<file path="src/rtl/window_scheduler_if.sv">
// window_scheduler_if: loader-side and tracker-side signals of the window scheduler.
// master = scheduler, slave = loader / match engine / downstream tracker.
//
// Handshakes: a result transfers on a cycle where tile_valid and tile_ready are
// both high. Once tile_valid rises it stays high and tile_x/tile_y/best_* stay
// constant until that transfer. wh_en is held high until the cycle wh_ack is seen.
// match_valid carries one score per cycle and has no back-pressure.
interface window_scheduler_if #(
   parameter int ADDR_W  = 20,
   parameter int SCORE_W = 24
);
   logic               wh_en;
   logic               wh_ack;
   logic               wh_done;
   logic [6:0]         wh_row;
   logic [6:0]         wh_col;
   logic [ADDR_W-1:0]  mem_addr;
   logic               match_valid;
   logic [SCORE_W-1:0] match_score;
   logic               tile_valid;
   logic               tile_ready;
   logic [7:0]         tile_x;
   logic [7:0]         tile_y;
   logic [6:0]         best_row;
   logic [6:0]         best_col;
   logic [SCORE_W-1:0] best_score;

   modport master (
      output wh_en, mem_addr, tile_valid, tile_x, tile_y, best_row, best_col, best_score,
      input  wh_ack, wh_done, wh_row, wh_col, match_valid, match_score, tile_ready
   );

   modport slave (
      input  wh_en, mem_addr, tile_valid, tile_x, tile_y, best_row, best_col, best_score,
      output wh_ack, wh_done, wh_row, wh_col, match_valid, match_score, tile_ready
   );
endinterface

</file>
<file path="src/rtl/window_scheduler.sv">
// window_scheduler: walks the frame tile by tile, drives the window loader,
// forms fetch addresses, tracks the minimum match score per tile and hands each
// tile result to the tracker.
// Optional feature macro: WINDOW_SCHEDULER_STATS_EN adds frame/stall cycle counters.
module window_scheduler #(
   parameter int TILES_X    = 4,
   parameter int TILES_Y    = 4,
   parameter int ROW_STRIDE = 320,
   parameter int ADDR_W     = 20,
   parameter int SCORE_W    = 24
) (
   input  logic        clk,
   input  logic        rst,
   input  logic        start,
   output logic        busy,
   output logic        frame_done,
   output logic        err,
   output logic [2:0]  dbg_state,
`ifdef WINDOW_SCHEDULER_STATS_EN
   output logic [31:0] stat_frame_cycles,
   output logic [31:0] stat_stall_cycles,
`endif
   window_scheduler_if.master bus
);
   localparam logic [12:0]       PATCHES  = 13'd4225;
   localparam logic [6:0]        LAST_POS = 7'd64;
   localparam logic [7:0]        LAST_TX  = 8'(TILES_X - 1);
   localparam logic [7:0]        LAST_TY  = 8'(TILES_Y - 1);
   localparam logic [ADDR_W-1:0] TILE_ROW_STEP = ADDR_W'(80 * ROW_STRIDE);
   localparam logic [ADDR_W-1:0] TILE_COL_STEP = ADDR_W'(20);
   localparam logic [ADDR_W-1:0] STRIDE        = ADDR_W'(ROW_STRIDE);

   typedef enum logic [2:0] {
      S_IDLE, S_REQ, S_FILL, S_DRAIN, S_RESULT, S_NEXT
   } state_t;

   state_t             state;
   logic [ADDR_W-1:0]  base_q;
   logic [12:0]        cnt;
   logic [6:0]         pos_row;
   logic [6:0]         pos_col;
   logic               busy_q;
   logic               frame_done_q;
   logic               err_q;
   logic               wh_en_q;
   logic               tile_valid_q;
   logic [7:0]         tile_x_q;
   logic [7:0]         tile_y_q;
   logic [6:0]         best_row_q;
   logic [6:0]         best_col_q;
   logic [SCORE_W-1:0] best_score_q;

   logic               last_x;
   logic               last_tile;
   logic [7:0]         nx_x;
   logic [7:0]         nx_y;
   logic               accept_st;
   logic               score_take;
   logic               score_bad;

   // Next tile index and score acceptance decode.
   always_comb begin
      last_x     = (tile_x_q == LAST_TX);
      last_tile  = last_x && (tile_y_q == LAST_TY);
      nx_x       = last_x ? 8'd0 : tile_x_q + 8'd1;
      nx_y       = last_x ? (last_tile ? 8'd0 : tile_y_q + 8'd1) : tile_y_q;
      accept_st  = (state == S_REQ) || (state == S_FILL) || (state == S_DRAIN);
      score_take = bus.match_valid && accept_st && (cnt != PATCHES);
      score_bad  = bus.match_valid && !score_take;
   end

   // Main control: tile sequencing, score counting, best tracking, result handshake.
   always_ff @(posedge clk) begin
      if (rst) begin
         state        <= S_IDLE;
         base_q       <= '0;
         cnt          <= '0;
         pos_row      <= '0;
         pos_col      <= '0;
         busy_q       <= 1'b0;
         frame_done_q <= 1'b0;
         err_q        <= 1'b0;
         wh_en_q      <= 1'b0;
         tile_valid_q <= 1'b0;
         tile_x_q     <= '0;
         tile_y_q     <= '0;
         best_row_q   <= '0;
         best_col_q   <= '0;
         best_score_q <= '0;
      end else begin
         frame_done_q <= 1'b0;
         if (score_bad) err_q <= 1'b1;
         if (score_take) begin
            cnt <= cnt + 13'd1;
            // First score of a tile always loads; ties keep the earlier position.
            if ((cnt == 13'd0) || (bus.match_score < best_score_q)) begin
               best_score_q <= bus.match_score;
               best_row_q   <= pos_row;
               best_col_q   <= pos_col;
            end
            if (pos_col == LAST_POS) begin
               pos_col <= '0;
               pos_row <= pos_row + 7'd1;
            end else begin
               pos_col <= pos_col + 7'd1;
            end
         end
         case (state)
            S_IDLE: begin
               if (start) begin
                  state    <= S_REQ;
                  busy_q   <= 1'b1;
                  wh_en_q  <= 1'b1;
                  tile_x_q <= '0;
                  tile_y_q <= '0;
                  base_q   <= '0;
                  err_q    <= 1'b0;
                  cnt      <= '0;
                  pos_row  <= '0;
                  pos_col  <= '0;
               end
            end
            S_REQ: begin
               if (bus.wh_ack) begin
                  state   <= S_FILL;
                  wh_en_q <= 1'b0;
               end
            end
            S_FILL: begin
               if (bus.wh_done) state <= S_DRAIN;
            end
            S_DRAIN: begin
               if (cnt == PATCHES) begin
                  state        <= S_RESULT;
                  tile_valid_q <= 1'b1;
               end
            end
            S_RESULT: begin
               if (bus.tile_ready) begin
                  state        <= S_NEXT;
                  tile_valid_q <= 1'b0;
               end
            end
            S_NEXT: begin
               tile_x_q <= nx_x;
               tile_y_q <= nx_y;
               if (last_tile) begin
                  state        <= S_IDLE;
                  busy_q       <= 1'b0;
                  frame_done_q <= 1'b1;
               end else begin
                  state   <= S_REQ;
                  wh_en_q <= 1'b1;
                  base_q  <= ADDR_W'(nx_y) * TILE_ROW_STEP + ADDR_W'(nx_x) * TILE_COL_STEP;
                  cnt     <= '0;
                  pos_row <= '0;
                  pos_col <= '0;
               end
            end
            default: state <= S_IDLE;
         endcase
      end
   end

`ifdef WINDOW_SCHEDULER_STATS_EN
   logic [31:0] frame_cyc_q;
   logic [31:0] stall_cyc_q;

   // Frame length (first REQ cycle through the frame_done cycle) and result stall counters.
   always_ff @(posedge clk) begin
      if (rst) begin
         frame_cyc_q <= '0;
         stall_cyc_q <= '0;
      end else if ((state == S_IDLE) && start) begin
         frame_cyc_q <= '0;
         stall_cyc_q <= '0;
      end else begin
         if ((busy_q || frame_done_q) && (frame_cyc_q != '1)) frame_cyc_q <= frame_cyc_q + 32'd1;
         if ((state == S_RESULT) && !bus.tile_ready && (stall_cyc_q != '1))
            stall_cyc_q <= stall_cyc_q + 32'd1;
      end
   end

   assign stat_frame_cycles = frame_cyc_q;
   assign stat_stall_cycles = stall_cyc_q;
`endif

   assign bus.mem_addr   = base_q + ADDR_W'(bus.wh_row) * STRIDE + ADDR_W'(bus.wh_col);
   assign bus.wh_en      = wh_en_q;
   assign bus.tile_valid = tile_valid_q;
   assign bus.tile_x     = tile_x_q;
   assign bus.tile_y     = tile_y_q;
   assign bus.best_row   = best_row_q;
   assign bus.best_col   = best_col_q;
   assign bus.best_score = best_score_q;
   assign busy           = busy_q;
   assign frame_done     = frame_done_q;
   assign err            = err_q;
   assign dbg_state      = state;
endmodule

</file>
<file path="src/flat_wrapper.sv">
// flat-port wrapper written by rule: the top's interface ports become plain ports
module window_scheduler_flat 
#(
   parameter int TILES_X    = 4,
   parameter int TILES_Y    = 4,
   parameter int ROW_STRIDE = 320,
   parameter int ADDR_W     = 20,
   parameter int SCORE_W    = 24
)
  (clk, rst, start, busy, frame_done, err, dbg_state, bus_wh_en, bus_mem_addr, bus_tile_valid, bus_tile_x, bus_tile_y, bus_best_row, bus_best_col, bus_best_score, bus_wh_ack, bus_wh_done, bus_wh_row, bus_wh_col, bus_match_valid, bus_match_score, bus_tile_ready);
  window_scheduler_if #(.ADDR_W(ADDR_W), .SCORE_W(SCORE_W)) bus_i ();
  input  logic clk;
  input  logic rst;
  input  logic start;
  output logic busy;
  output logic frame_done;
  output logic err;
  output logic [2:0] dbg_state;
  output wire logic [$bits(bus_i.wh_en)-1:0] bus_wh_en;
  output wire logic [$bits(bus_i.mem_addr)-1:0] bus_mem_addr;
  output wire logic [$bits(bus_i.tile_valid)-1:0] bus_tile_valid;
  output wire logic [$bits(bus_i.tile_x)-1:0] bus_tile_x;
  output wire logic [$bits(bus_i.tile_y)-1:0] bus_tile_y;
  output wire logic [$bits(bus_i.best_row)-1:0] bus_best_row;
  output wire logic [$bits(bus_i.best_col)-1:0] bus_best_col;
  output wire logic [$bits(bus_i.best_score)-1:0] bus_best_score;
  input wire logic [$bits(bus_i.wh_ack)-1:0] bus_wh_ack;
  input wire logic [$bits(bus_i.wh_done)-1:0] bus_wh_done;
  input wire logic [$bits(bus_i.wh_row)-1:0] bus_wh_row;
  input wire logic [$bits(bus_i.wh_col)-1:0] bus_wh_col;
  input wire logic [$bits(bus_i.match_valid)-1:0] bus_match_valid;
  input wire logic [$bits(bus_i.match_score)-1:0] bus_match_score;
  input wire logic [$bits(bus_i.tile_ready)-1:0] bus_tile_ready;
  assign bus_wh_en = bus_i.wh_en;
  assign bus_mem_addr = bus_i.mem_addr;
  assign bus_tile_valid = bus_i.tile_valid;
  assign bus_tile_x = bus_i.tile_x;
  assign bus_tile_y = bus_i.tile_y;
  assign bus_best_row = bus_i.best_row;
  assign bus_best_col = bus_i.best_col;
  assign bus_best_score = bus_i.best_score;
  assign bus_i.wh_ack = bus_wh_ack;
  assign bus_i.wh_done = bus_wh_done;
  assign bus_i.wh_row = bus_wh_row;
  assign bus_i.wh_col = bus_wh_col;
  assign bus_i.match_valid = bus_match_valid;
  assign bus_i.match_score = bus_match_score;
  assign bus_i.tile_ready = bus_tile_ready;
  window_scheduler #(.TILES_X(TILES_X), .TILES_Y(TILES_Y), .ROW_STRIDE(ROW_STRIDE), .ADDR_W(ADDR_W), .SCORE_W(SCORE_W)) u_core (.clk(clk), .rst(rst), .start(start), .busy(busy), .frame_done(frame_done), .err(err), .dbg_state(dbg_state), .bus(bus_i));
endmodule
</file>
<file path="config.mk">
export PLATFORM = asap7
export DESIGN_NAME = window_scheduler_flat
export DESIGN_NICKNAME = d
export VERILOG_FILES = /design/src/rtl/window_scheduler_if.sv /design/src/rtl/window_scheduler.sv /design/src/flat_wrapper.sv
export SDC_FILE = /design/constraint.sdc
export NUM_CORES = 1
export LEC_CHECK = 0
export BUFFER_PORTS_ARGS = -buffer_cell BUFx2_ASAP7_75t_R
export CORE_ASPECT_RATIO = 1.1
export CORE_MARGIN = 0.75
export CORE_UTILIZATION = 53
export CORNER = TC
export CTS_CLUSTER_DIAMETER = 8
export CTS_CLUSTER_SIZE = 20
export DETAILED_ROUTE_END_ITERATION = 6
export PLACE_DENSITY = 0.79
export SYNTH_ARGS = -nofsm -noshare
export SYNTH_HDL_FRONTEND = slang
export SYNTH_SLANG_ARGS = --single-unit
</file>
<file path="constraint.sdc">
# times in ps, capacitances in fF
create_clock -name clk -period 750 [get_ports clk]
set_clock_uncertainty 10 [all_clocks]
set_input_delay 150 -clock clk [delete_from_list [all_inputs] [get_ports clk]]
set_output_delay 150 -clock clk [all_outputs]
set_load 0.5 [all_outputs]
</file>
### Word-level counts from Yosys, hierarchy flattened

Cells that the tools add are included.

* input port bits: 45
* register bits after elaboration: 109
* output and inout bits: 82

* reduce and logical (&&, ||, !) cells: 21
* multiply operators: 3
* bitwise logic cells: 1
* $add $sub $neg: 8
* multiplexer cells: 43
* eq/ne operators: 17
* order comparisons: 1

Operators by type and width (number)
* two-way mux 7 bit: 8
* two-way mux 20 bit: 2
* case mux 20 bit (2 select lines): 1
* two-way mux 13 bit: 3
* two-way mux 8 bit: 4
* case mux 8 bit (2 select lines): 2
* case mux 7 bit (2 select lines): 2
* case mux 13 bit (2 select lines): 1
* < comparator 24 bit: 1
* adder 20 x 13 -> 20 bit: 1
* adder 20 x 16 -> 20 bit: 1
* adder 20 x 7 -> 20 bit: 1
* case mux 3 bit (6 select lines): 1
* adder 8 x 1 -> 8 bit, second input constant: 2
* == test 8 x 2 -> 1 bit, second input constant: 2
* two-way mux 3 bit: 5
* adder 7 x 1 -> 7 bit, second input constant: 2
* adder 13 x 1 -> 13 bit, second input constant: 1
* == test 13 bit, second input constant: 1
* zero test 13 bit: 1
* != test 13 bit, second input constant: 1
* != test 2 bit, second input constant: 6
* multiplier 8 x 3 -> 11 bit, second input constant: 1
* two-way mux 1 bit: 11
* other kinds (21): 33

### Depth between registers and ports, before layout

Gate-level depths: netlist of the first run.

* word-level depth: 10
* gate-level depth with buffers: 19

### Worst setup path after synthesis of the first run

Ideal clock, no wire load.

* kind: in2out
* start point: input bus_wh_col[6]
* end point: output bus_mem_addr[17]
* path slack: -52.8 ps
* arrival: 642.8 ps
* cell stages on the path: 15
* required time: 590.0 ps
* cell sequence: INVx1 -> FAx1 -> FAx1 -> INVx1 -> NAND2x1 -> AO21x1 -> AO21x1 -> OA211x2 -> OR4x1 -> AOI211x1 -> NOR3x1 -> MAJx2 -> OR3x1 -> AND4x1 -> NAND2x1

* cells in the longest elaborated chain, start to end: 1

Ends and longest elaborated chain
* from (decl): line flat_wrapper.sv:30 `input wire logic [$bits(bus_i.wh_col)-1:0] bus_wh_col;`
* adder 20 x 7 -> 20 bit: line window_scheduler.sv:188 `assign bus.mem_addr = base_q + ADDR_W'(bus.wh_row) * STRIDE + ADDR_W'(bus.wh_col);`
* to (decl): line flat_wrapper.sv:20 `output wire logic [$bits(bus_i.mem_addr)-1:0] bus_mem_addr;`

Every way passes these cells.

### Final worst setup path of the first run

* start point: input bus_wh_row[0]
* end point: output bus_mem_addr[19]

* cells in the longest elaborated chain, start to end: 3

Ends and longest elaborated chain
* from (decl): line flat_wrapper.sv:29 `input wire logic [$bits(bus_i.wh_row)-1:0] bus_wh_row;`
* multiplier 7 x 3 -> 10 bit: line window_scheduler.sv:188
* adder 20 x 16 -> 20 bit: line window_scheduler.sv:188
* adder 20 x 7 -> 20 bit: line window_scheduler.sv:188

Every way passes these cells.

==> flow_metrics.py, run 1 <==
metrics = {
    "run_status": {
        "status": "finished, violations left",
        "violations": "setup timing",
    },
    "floorplanning": {
        "chipWidth_um": 15.3,
        "fp.dieH_um": 16.7,
        "die_area_um2": 257,
        "start_util_pct": 53.4,
        "core.rowCount": 56,
        "core_area_um2": 209,
        "io-pin-count": 127,
    },
    "routing": {
        "drt-m2-wl_um": 789,
        "first_pass_iters": 4,
        "drt_wl_total_mm": 1.97,
        "ant_nets": 0,
        "wl_per_cell_um": 1.69,
        "drt_iter0_markers": 263,
        "routed_via_density": 6.99,
        "m3_length_um": 947,
        "dr_wl_m4_um": 181,
        "drc": 0,
        "vias": 8146,
    },
    "critical_path": {
        "crit_required_ps": 590,
        "end_kind": "primary output",
        "worstPathMaxFanout": 3,
        "crit_family": "simple AND/OR/NAND/NOR gates",
        "start_kind": "primary input",
        "cpPeakStageDelay_ps": 44,
        "crit_type": "in2out",
        "crit_chain": "BUFx12f, AND2x4, FAx1, BUFx3, XNOR2x2, OA21x2, OR3x1, AO22x1, AND3x1, MAJx2, OR5x1, OA211x2, OA21x2, MAJx2, OR4x1, XOR2x2, BUFx3",
        "cp.arrival_ps": 636,
        "crit_buf_inv": 3,
        "crit_start": "bus_wh_row[0]",
        "r2r-start": "u_core.bus.tile_x[7]",
        "critPathSlowestCell": "OR5x1",
    },
    "synth": {
        "synthFlopType": "DFFHQNx1",
        "ys_seq_area_share_pct": 27.9,
        "synthXorXnorAreaFrac_pct": 14.0,
        "synth_compound_area_share_pct": 22.3,
        "synthesis.nets": 966,
        "synth-simple-area-share_pct": 23.8,
        "yosysWarningCount": 1,
        "synth_comb_area_leader": "simple AND/OR/NAND/NOR gates",
        "async_flop_share_pct": 0,
        "synth_cell_type_count": 40,
        "yosys.area.top_type": "DFFHQNx1",
        "ys_ff_latch": 107,
        "synth_adder_area_share_pct": 4.20,
        "synthesis.area_per_instance_um2": 0.123,
        "yosys.area.top_type_share_pct": 27.9,
        "netlist_top_cells_area": "DFFHQNx1, XNOR2x2, OA211x2",
        "synth_area_um2": 112,
        "synthesis.instances": 907,
    },
    "finish": {
        "syn2layout_area_growth_pct": 15.5,
        "num_antenna_cells": 0,
        "finalNetCount": 1107,
        "multi_input_area_um2": 71.9,
        "fillers": 1113,
        "ff_latch_area_um2": 31.2,
        "stdcell_count": 1165,
        "drive_gt1_share_pct": 45.0,
    },
    "clocking": {
        "htree_levels": 3,
        "cts_hold_buf": 0,
        "cts_tree": "built",
        "clock_sink_count": 107,
        "clockRootBuffer": "BUFx4",
        "numCtsBuffers": 9,
        "clk_latency_ps": 70,
        "clockBufferDepth": 2,
        "clk_pin_slew_ps": 32,
    },
    "timing": {
        "relSlewSlack_pct": 37.9,
        "fmax_ghz": 1.26,
        "fin_crit_sh_pct": 106,
        "min_period_ps": 796,
        "finalSetupViolCount": 5,
        "worst_slew_pin_slew_ps": 199,
        "hold_viol": 0,
        "slew_violations": 0,
        "setup_slack_ps": -46.1,
        "setup_tns_ps": -165,
        "rsz0062_at_grt": "true",
    },
    "power_and_ir_drop": {
        "p_int_w": 0.000359,
        "combPwrFrac_pct": 34.1,
        "clkPwrFrac_pct": 22.7,
        "switching_share_pct": 31.1,
        "net-switching-power_w": 0.000162,
        "p_leak_nw": 128,
        "power.density_nw_per_um2": 4040,
        "pwr-share-seq_pct": 43.2,
        "p_total_w": 0.000521,
        "vdd_ir_drop_max_mv": 1.47,
    },
    "flow_run": {
        "maxCapViolCount": 0,
    },
    "global_route": {
        "grt_overflow": 0,
        "grt_max_degree": 50,
        "grt_pass1_vias": 7400,
        "grt.total_usage_pct": 9.52,
        "grt_pass1_wl_mm": 3.29,
    },
    "placement": {
        "routabilityCongestion": 0.559,
        "placedCellCount": 1141,
        "io_buffers": 122,
        "dp_hpwl_mm": 1.53,
        "dp_worst_setup_slack_ps": -75.0,
    },
    "worst_hold_path": {
        "worstHoldStart": "u_core.err",
        "hold_path.class": "reg2reg",
    },
}
-- synthesized netlist by cell type (all sizes together), types with 2 or more instances --
cell type  number
INV           123
DFFHQN        107
AO21           40
OR4            11
AND5            2
AND3           34
AOI22           2
MAJ            14
BUF            44
OA211          60
NOR2           27
AO221           7
OR2            22
XOR2           24
OA222           3
OA21           35
OA22            4
OR3            49
OAI21          14
OAI22          18
AO22           10
AND2           45
NAND3           3
AOI21          15
AOI211          2
XNOR2          73
AO32            3
NOR3            2
NAND2          77
AND4           17
FA             14
OR5             4
-- cell usage in the layout (no fill, tap or decap), types with 7 or more instances in the layout --
| cell type | instances |
|---|---|
| NOR2x1 | 27 |
| AOI21x1 | 15 |
| AND3x1 | 34 |
| BUFx2 | 112 |
| OR2x2 | 22 |
| XOR2x2 | 24 |
| OA211x2 | 60 |
| XNOR2x2 | 71 |
| OAI21x1 | 14 |
| MAJx2 | 14 |
| BUFx3 | 55 |
| AND4x1 | 17 |
| AO21x1 | 40 |
| OA21x2 | 35 |
| AND2x2 | 43 |
| AO22x1 | 9 |
| FAx1 | 14 |
| BUFx4 | 9 |
| AO221x1 | 7 |
| OR4x1 | 10 |
| DFFHQNx1 | 107 |
| INVx1 | 120 |
| OR3x1 | 49 |
| OAI22x1 | 18 |
| NAND2x1 | 77 |
-- metrics by stage --
stage	area, um2	hold WS (ps)	util, %
after global placement	125	42.4	59.6
after global routing	129	51.1	61.7
after CTS	129	49.0	61.6
after floorplan	112	40.5	-
after detailed placement	125	43.0	59.6
final	129	48.8	61.7
-- sequential cells by signal, indices dropped and copies added (netlist names), 3 cells and up --
| signal | cells |
|---|---|
| u_core.base_q | 18 |
| u_core.bus.best_col | 7 |
| u_core.bus.best_row | 7 |
| u_core.bus.best_score | 24 |
| u_core.bus.tile_x | 8 |
| u_core.bus.tile_y | 8 |
| u_core.cnt | 13 |
| u_core.dbg_state | 3 |
| u_core.pos_col | 7 |
| u_core.pos_row | 7 |
-- repair_timing --
action | in CTS | in global routing
pin swaps | 19 | 17
setup endpoints to repair | 6 | 6
resized for setup | 22 | 4
setup buffers | 7 | 2
-- worst paths after layout --
check / endpoint / slack (ps) / cells after the start
setup / recovery: bus_mem_addr[19] / -46 / 17
hold / removal: u_core.err / 49 / 1
setup reg to reg: u_core.base_q[19] / 93 / 15
hold reg to reg: u_core.err / 49 / 1
-- final cells by class --
cell class                      count  area share, %
Inverter                          123           4.22
Clock inverter                      4          0.689
Tap cell                          112           2.53
Timing Repair Buffer              174           11.2
Sequential cell                   107           24.2
Multi-Input combinational cell    633           55.7
Clock buffer                       12           1.48
-- routing by layer --
layer	global-route usage (%)	part of all wire, %	vias to the layer above
M7	0	0	-
M6	0	0	0
M5	2.24	2.6	0
M4	2.77	9.2	78
M3	18.4	48	394
M2	23.1	40	4343
M1	-	-	3331
-- power by group through the flow --
| stage | clock, W | sequential, W | combinational, W |
|---|---|---|---|
| after global placement | 0 | 0.000233 | 0.000175 |
| final | 0.000118 | 0.000225 | 0.000178 |
| after global routing | 0.000124 | 0.000227 | 0.000188 |
| after detailed placement | 0 | 0.000233 | 0.000176 |
| after CTS | 0.000119 | 0.000225 | 0.000179 |
| after floorplan | 0 | 0.000229 | 0.000137 |
-- cell families after synthesis --
kind of cell    Yosys count
simple gates            293
fa+ha+maj                28
compound gates          215
xor+xnor                 97
flops                   107
buf+inv                 167
No activity file was read; power rests on OpenSTA's default activity.
==> run 2: changes to the inputs <==
TNS_END_PERCENT = 5   (was not set)
==> run 2 against run 1 <==
Net effect:
- the flow still finishes with violations (setup timing)
- sequential power hardly changed
- clock power is 15% lower
- worst hold slack worse by 6.5 ps
- non-clock buffer count is 6 lower
- combinational power hardly changed
- critical path depth stayed put
- utilization is 0.76 points lower
- global-route usage is 0.087 points lower
- sequential cell count stayed put
- total power is 3.7% lower
- cell count is 0.52% lower
- register-to-register slack worse by 3 ps
==> flow_metrics.py, run 2 (synthesized netlist as in run 1, its figures left out) <==
metrics = {
    "finish": {
        "largest_reg_flops": 24,
        "num_antenna_cells": 0,
        "multi_input_area_um2": 71.8,
        "stdcell_count": 1159,
        "stdcell_area_um2": 127,
        "final_common_cell": "INVx1",
        "layout_common_cells": "INVx1, BUFx2, DFFHQNx1",
        "fillers": 1104,
        "syn2layout_area_growth_pct": 14.1,
        "ff_latch_area_um2": 31.2,
        "drive_gt1_share_pct": 44.6,
        "finalNetCount": 1101,
    },
    "floorplanning": {
        "fp.dieH_um": 16.7,
        "io-pin-count": 127,
        "core.rowCount": 56,
        "die_area_um2": 257,
        "chipWidth_um": 15.3,
        "core_area_um2": 209,
        "start_util_pct": 53.4,
    },
    "routing": {
        "vias": 7999,
        "wl_per_cell_um": 1.70,
        "ant_nets": 0,
        "m3_length_um": 943,
        "drt_wl_total_mm": 1.97,
        "top_layer_used": "M5",
        "drt_iter0_markers": 203,
        "routed_via_density": 6.90,
        "drc": 0,
        "dr_wl_m4_um": 172,
        "drt-m2-wl_um": 801,
        "first_pass_iters": 4,
    },
    "clocking": {
        "htree_levels": 3,
        "cts_tree": "built",
        "clk_pin_slew_ps": 31,
        "clk_latency_ps": 69,
        "clockBufferDepth": 2,
        "clock_sink_count": 107,
        "numCtsBuffers": 9,
        "clockRootBuffer": "BUFx4",
    },
    "timing": {
        "fin_crit_sh_pct": 105,
        "worst_slew_pin_slew_ps": 195,
        "fmax_ghz": 1.27,
        "setup_slack_ps": -40.2,
        "relSlewSlack_pct": 39.1,
        "hold_viol": 0,
        "min_period_ps": 790,
        "slew_violations": 0,
        "rsz0062_at_grt": "true",
        "finalSetupViolCount": 5,
    },
    "power_and_ir_drop": {
        "power.density_nw_per_um2": 3940,
        "p_total_w": 0.000502,
        "p_leak_nw": 125,
        "vdd_ir_drop_max_mv": 1.87,
    },
    "global_route": {
        "grt_overflow": 0,
        "grt_pass1_wl_mm": 3.25,
        "grt.total_usage_pct": 9.43,
        "grt_max_degree": 50,
        "grt_pass1_vias": 7380,
    },
    "critical_path": {
        "crit_start": "bus_wh_row[0]",
        "r2r-start": "u_core.bus.tile_x[7]",
        "start_kind": "primary input",
        "reg2reg_slack_ps": 91,
        "end_kind": "primary output",
        "worstPathMaxFanout": 3,
        "crit_type": "in2out",
        "cp.arrival_ps": 630,
        "crit_required_ps": 590,
    },
    "placement": {
        "dp_worst_setup_slack_ps": -98.1,
        "io_buffers": 122,
        "routabilityCongestion": 0.557,
        "dpl-instance-area_um2": 124,
        "dp_hpwl_mm": 1.53,
        "placedCellCount": 1138,
    },
    "worst_hold_path": {
        "worstHoldStart": "u_core.base_q[3]",
        "hold_path.class": "reg2reg",
    },
    "flow_run": {
        "maxCapViolCount": 0,
    },
    "run_status": {
        "status": "finished, violations left",
        "violations": "setup timing",
    },
}
[run 2: cell count changes in the layout (fill, tap and decap cells not counted), sizes merged]
cell and change:
BUF -6
[run 2: where the power goes]
group          total, W  internal, W  leakage (nW)  switching [W]
registers      0.000225     0.000203          23.6      0.0000219
clock network  0.000100    0.0000394          2.40      0.0000607
logic          0.000177    0.0000992          98.6      0.0000774
total          0.000502     0.000342           125       0.000160
[run 2: critical path: stages]
cell,delay [ps]
BUFx12f,12
AND2x4,18
FAx1,39
BUFx3,25
XNOR2x2,37
OA21x2,21
OR3x1,29
AO22x1,26
AND3x1,19
MAJx2,28
OR5x1,43
OA211x2,38
OA21x2,27
MAJx2,32
OR4x1,35
XOR2x2,34
BUFx3,16
[run 2: worst paths after layout]
path / to / cells after the start
hold reg to reg: u_core.base_q[3] / 1
hold / removal: u_core.base_q[3] / 1
setup / recovery: bus_mem_addr[19] / 17
setup reg to reg: u_core.base_q[19] / 15
[run 2: layout make-up]
| cell class | instances | area share, % |
|---|---|---|
| multi-input cells | 633 | 56.4 |
| repair buffers | 168 | 10.5 |
| well taps | 112 | 2.56 |
| clock buffers | 12 | 1.13 |
| clock inverters | 4 | 0.687 |
| inverters | 123 | 4.25 |
| flip-flops and latches | 107 | 24.5 |
[run 2: repair_timing]
item	CTS	global route
setup buffers	5	0
hold buffers	0	0
resized for setup	10	2
pin swaps	4	2
setup endpoints to repair	8	6
[run 2: routing by layer]
metal,vias up,track usage (%)
M7,-,0
M6,0,0
M5,0,2.18
M4,76,2.67
M3,340,18.7
M2,4266,22.5
M1,3317,-
[run 2: stage by stage]
step / setup TNS (ps) / util (%) / hold slack (ps)
floorplan: -137 / - / 40.5
global placement: -477 / 59.4 / 41.9
detailed placement: -513 / 59.4 / 42.3
CTS: -156 / 60.9 / 41.5
global route: -223 / 61.0 / 44.8
finish: -145 / 61.0 / 42.3
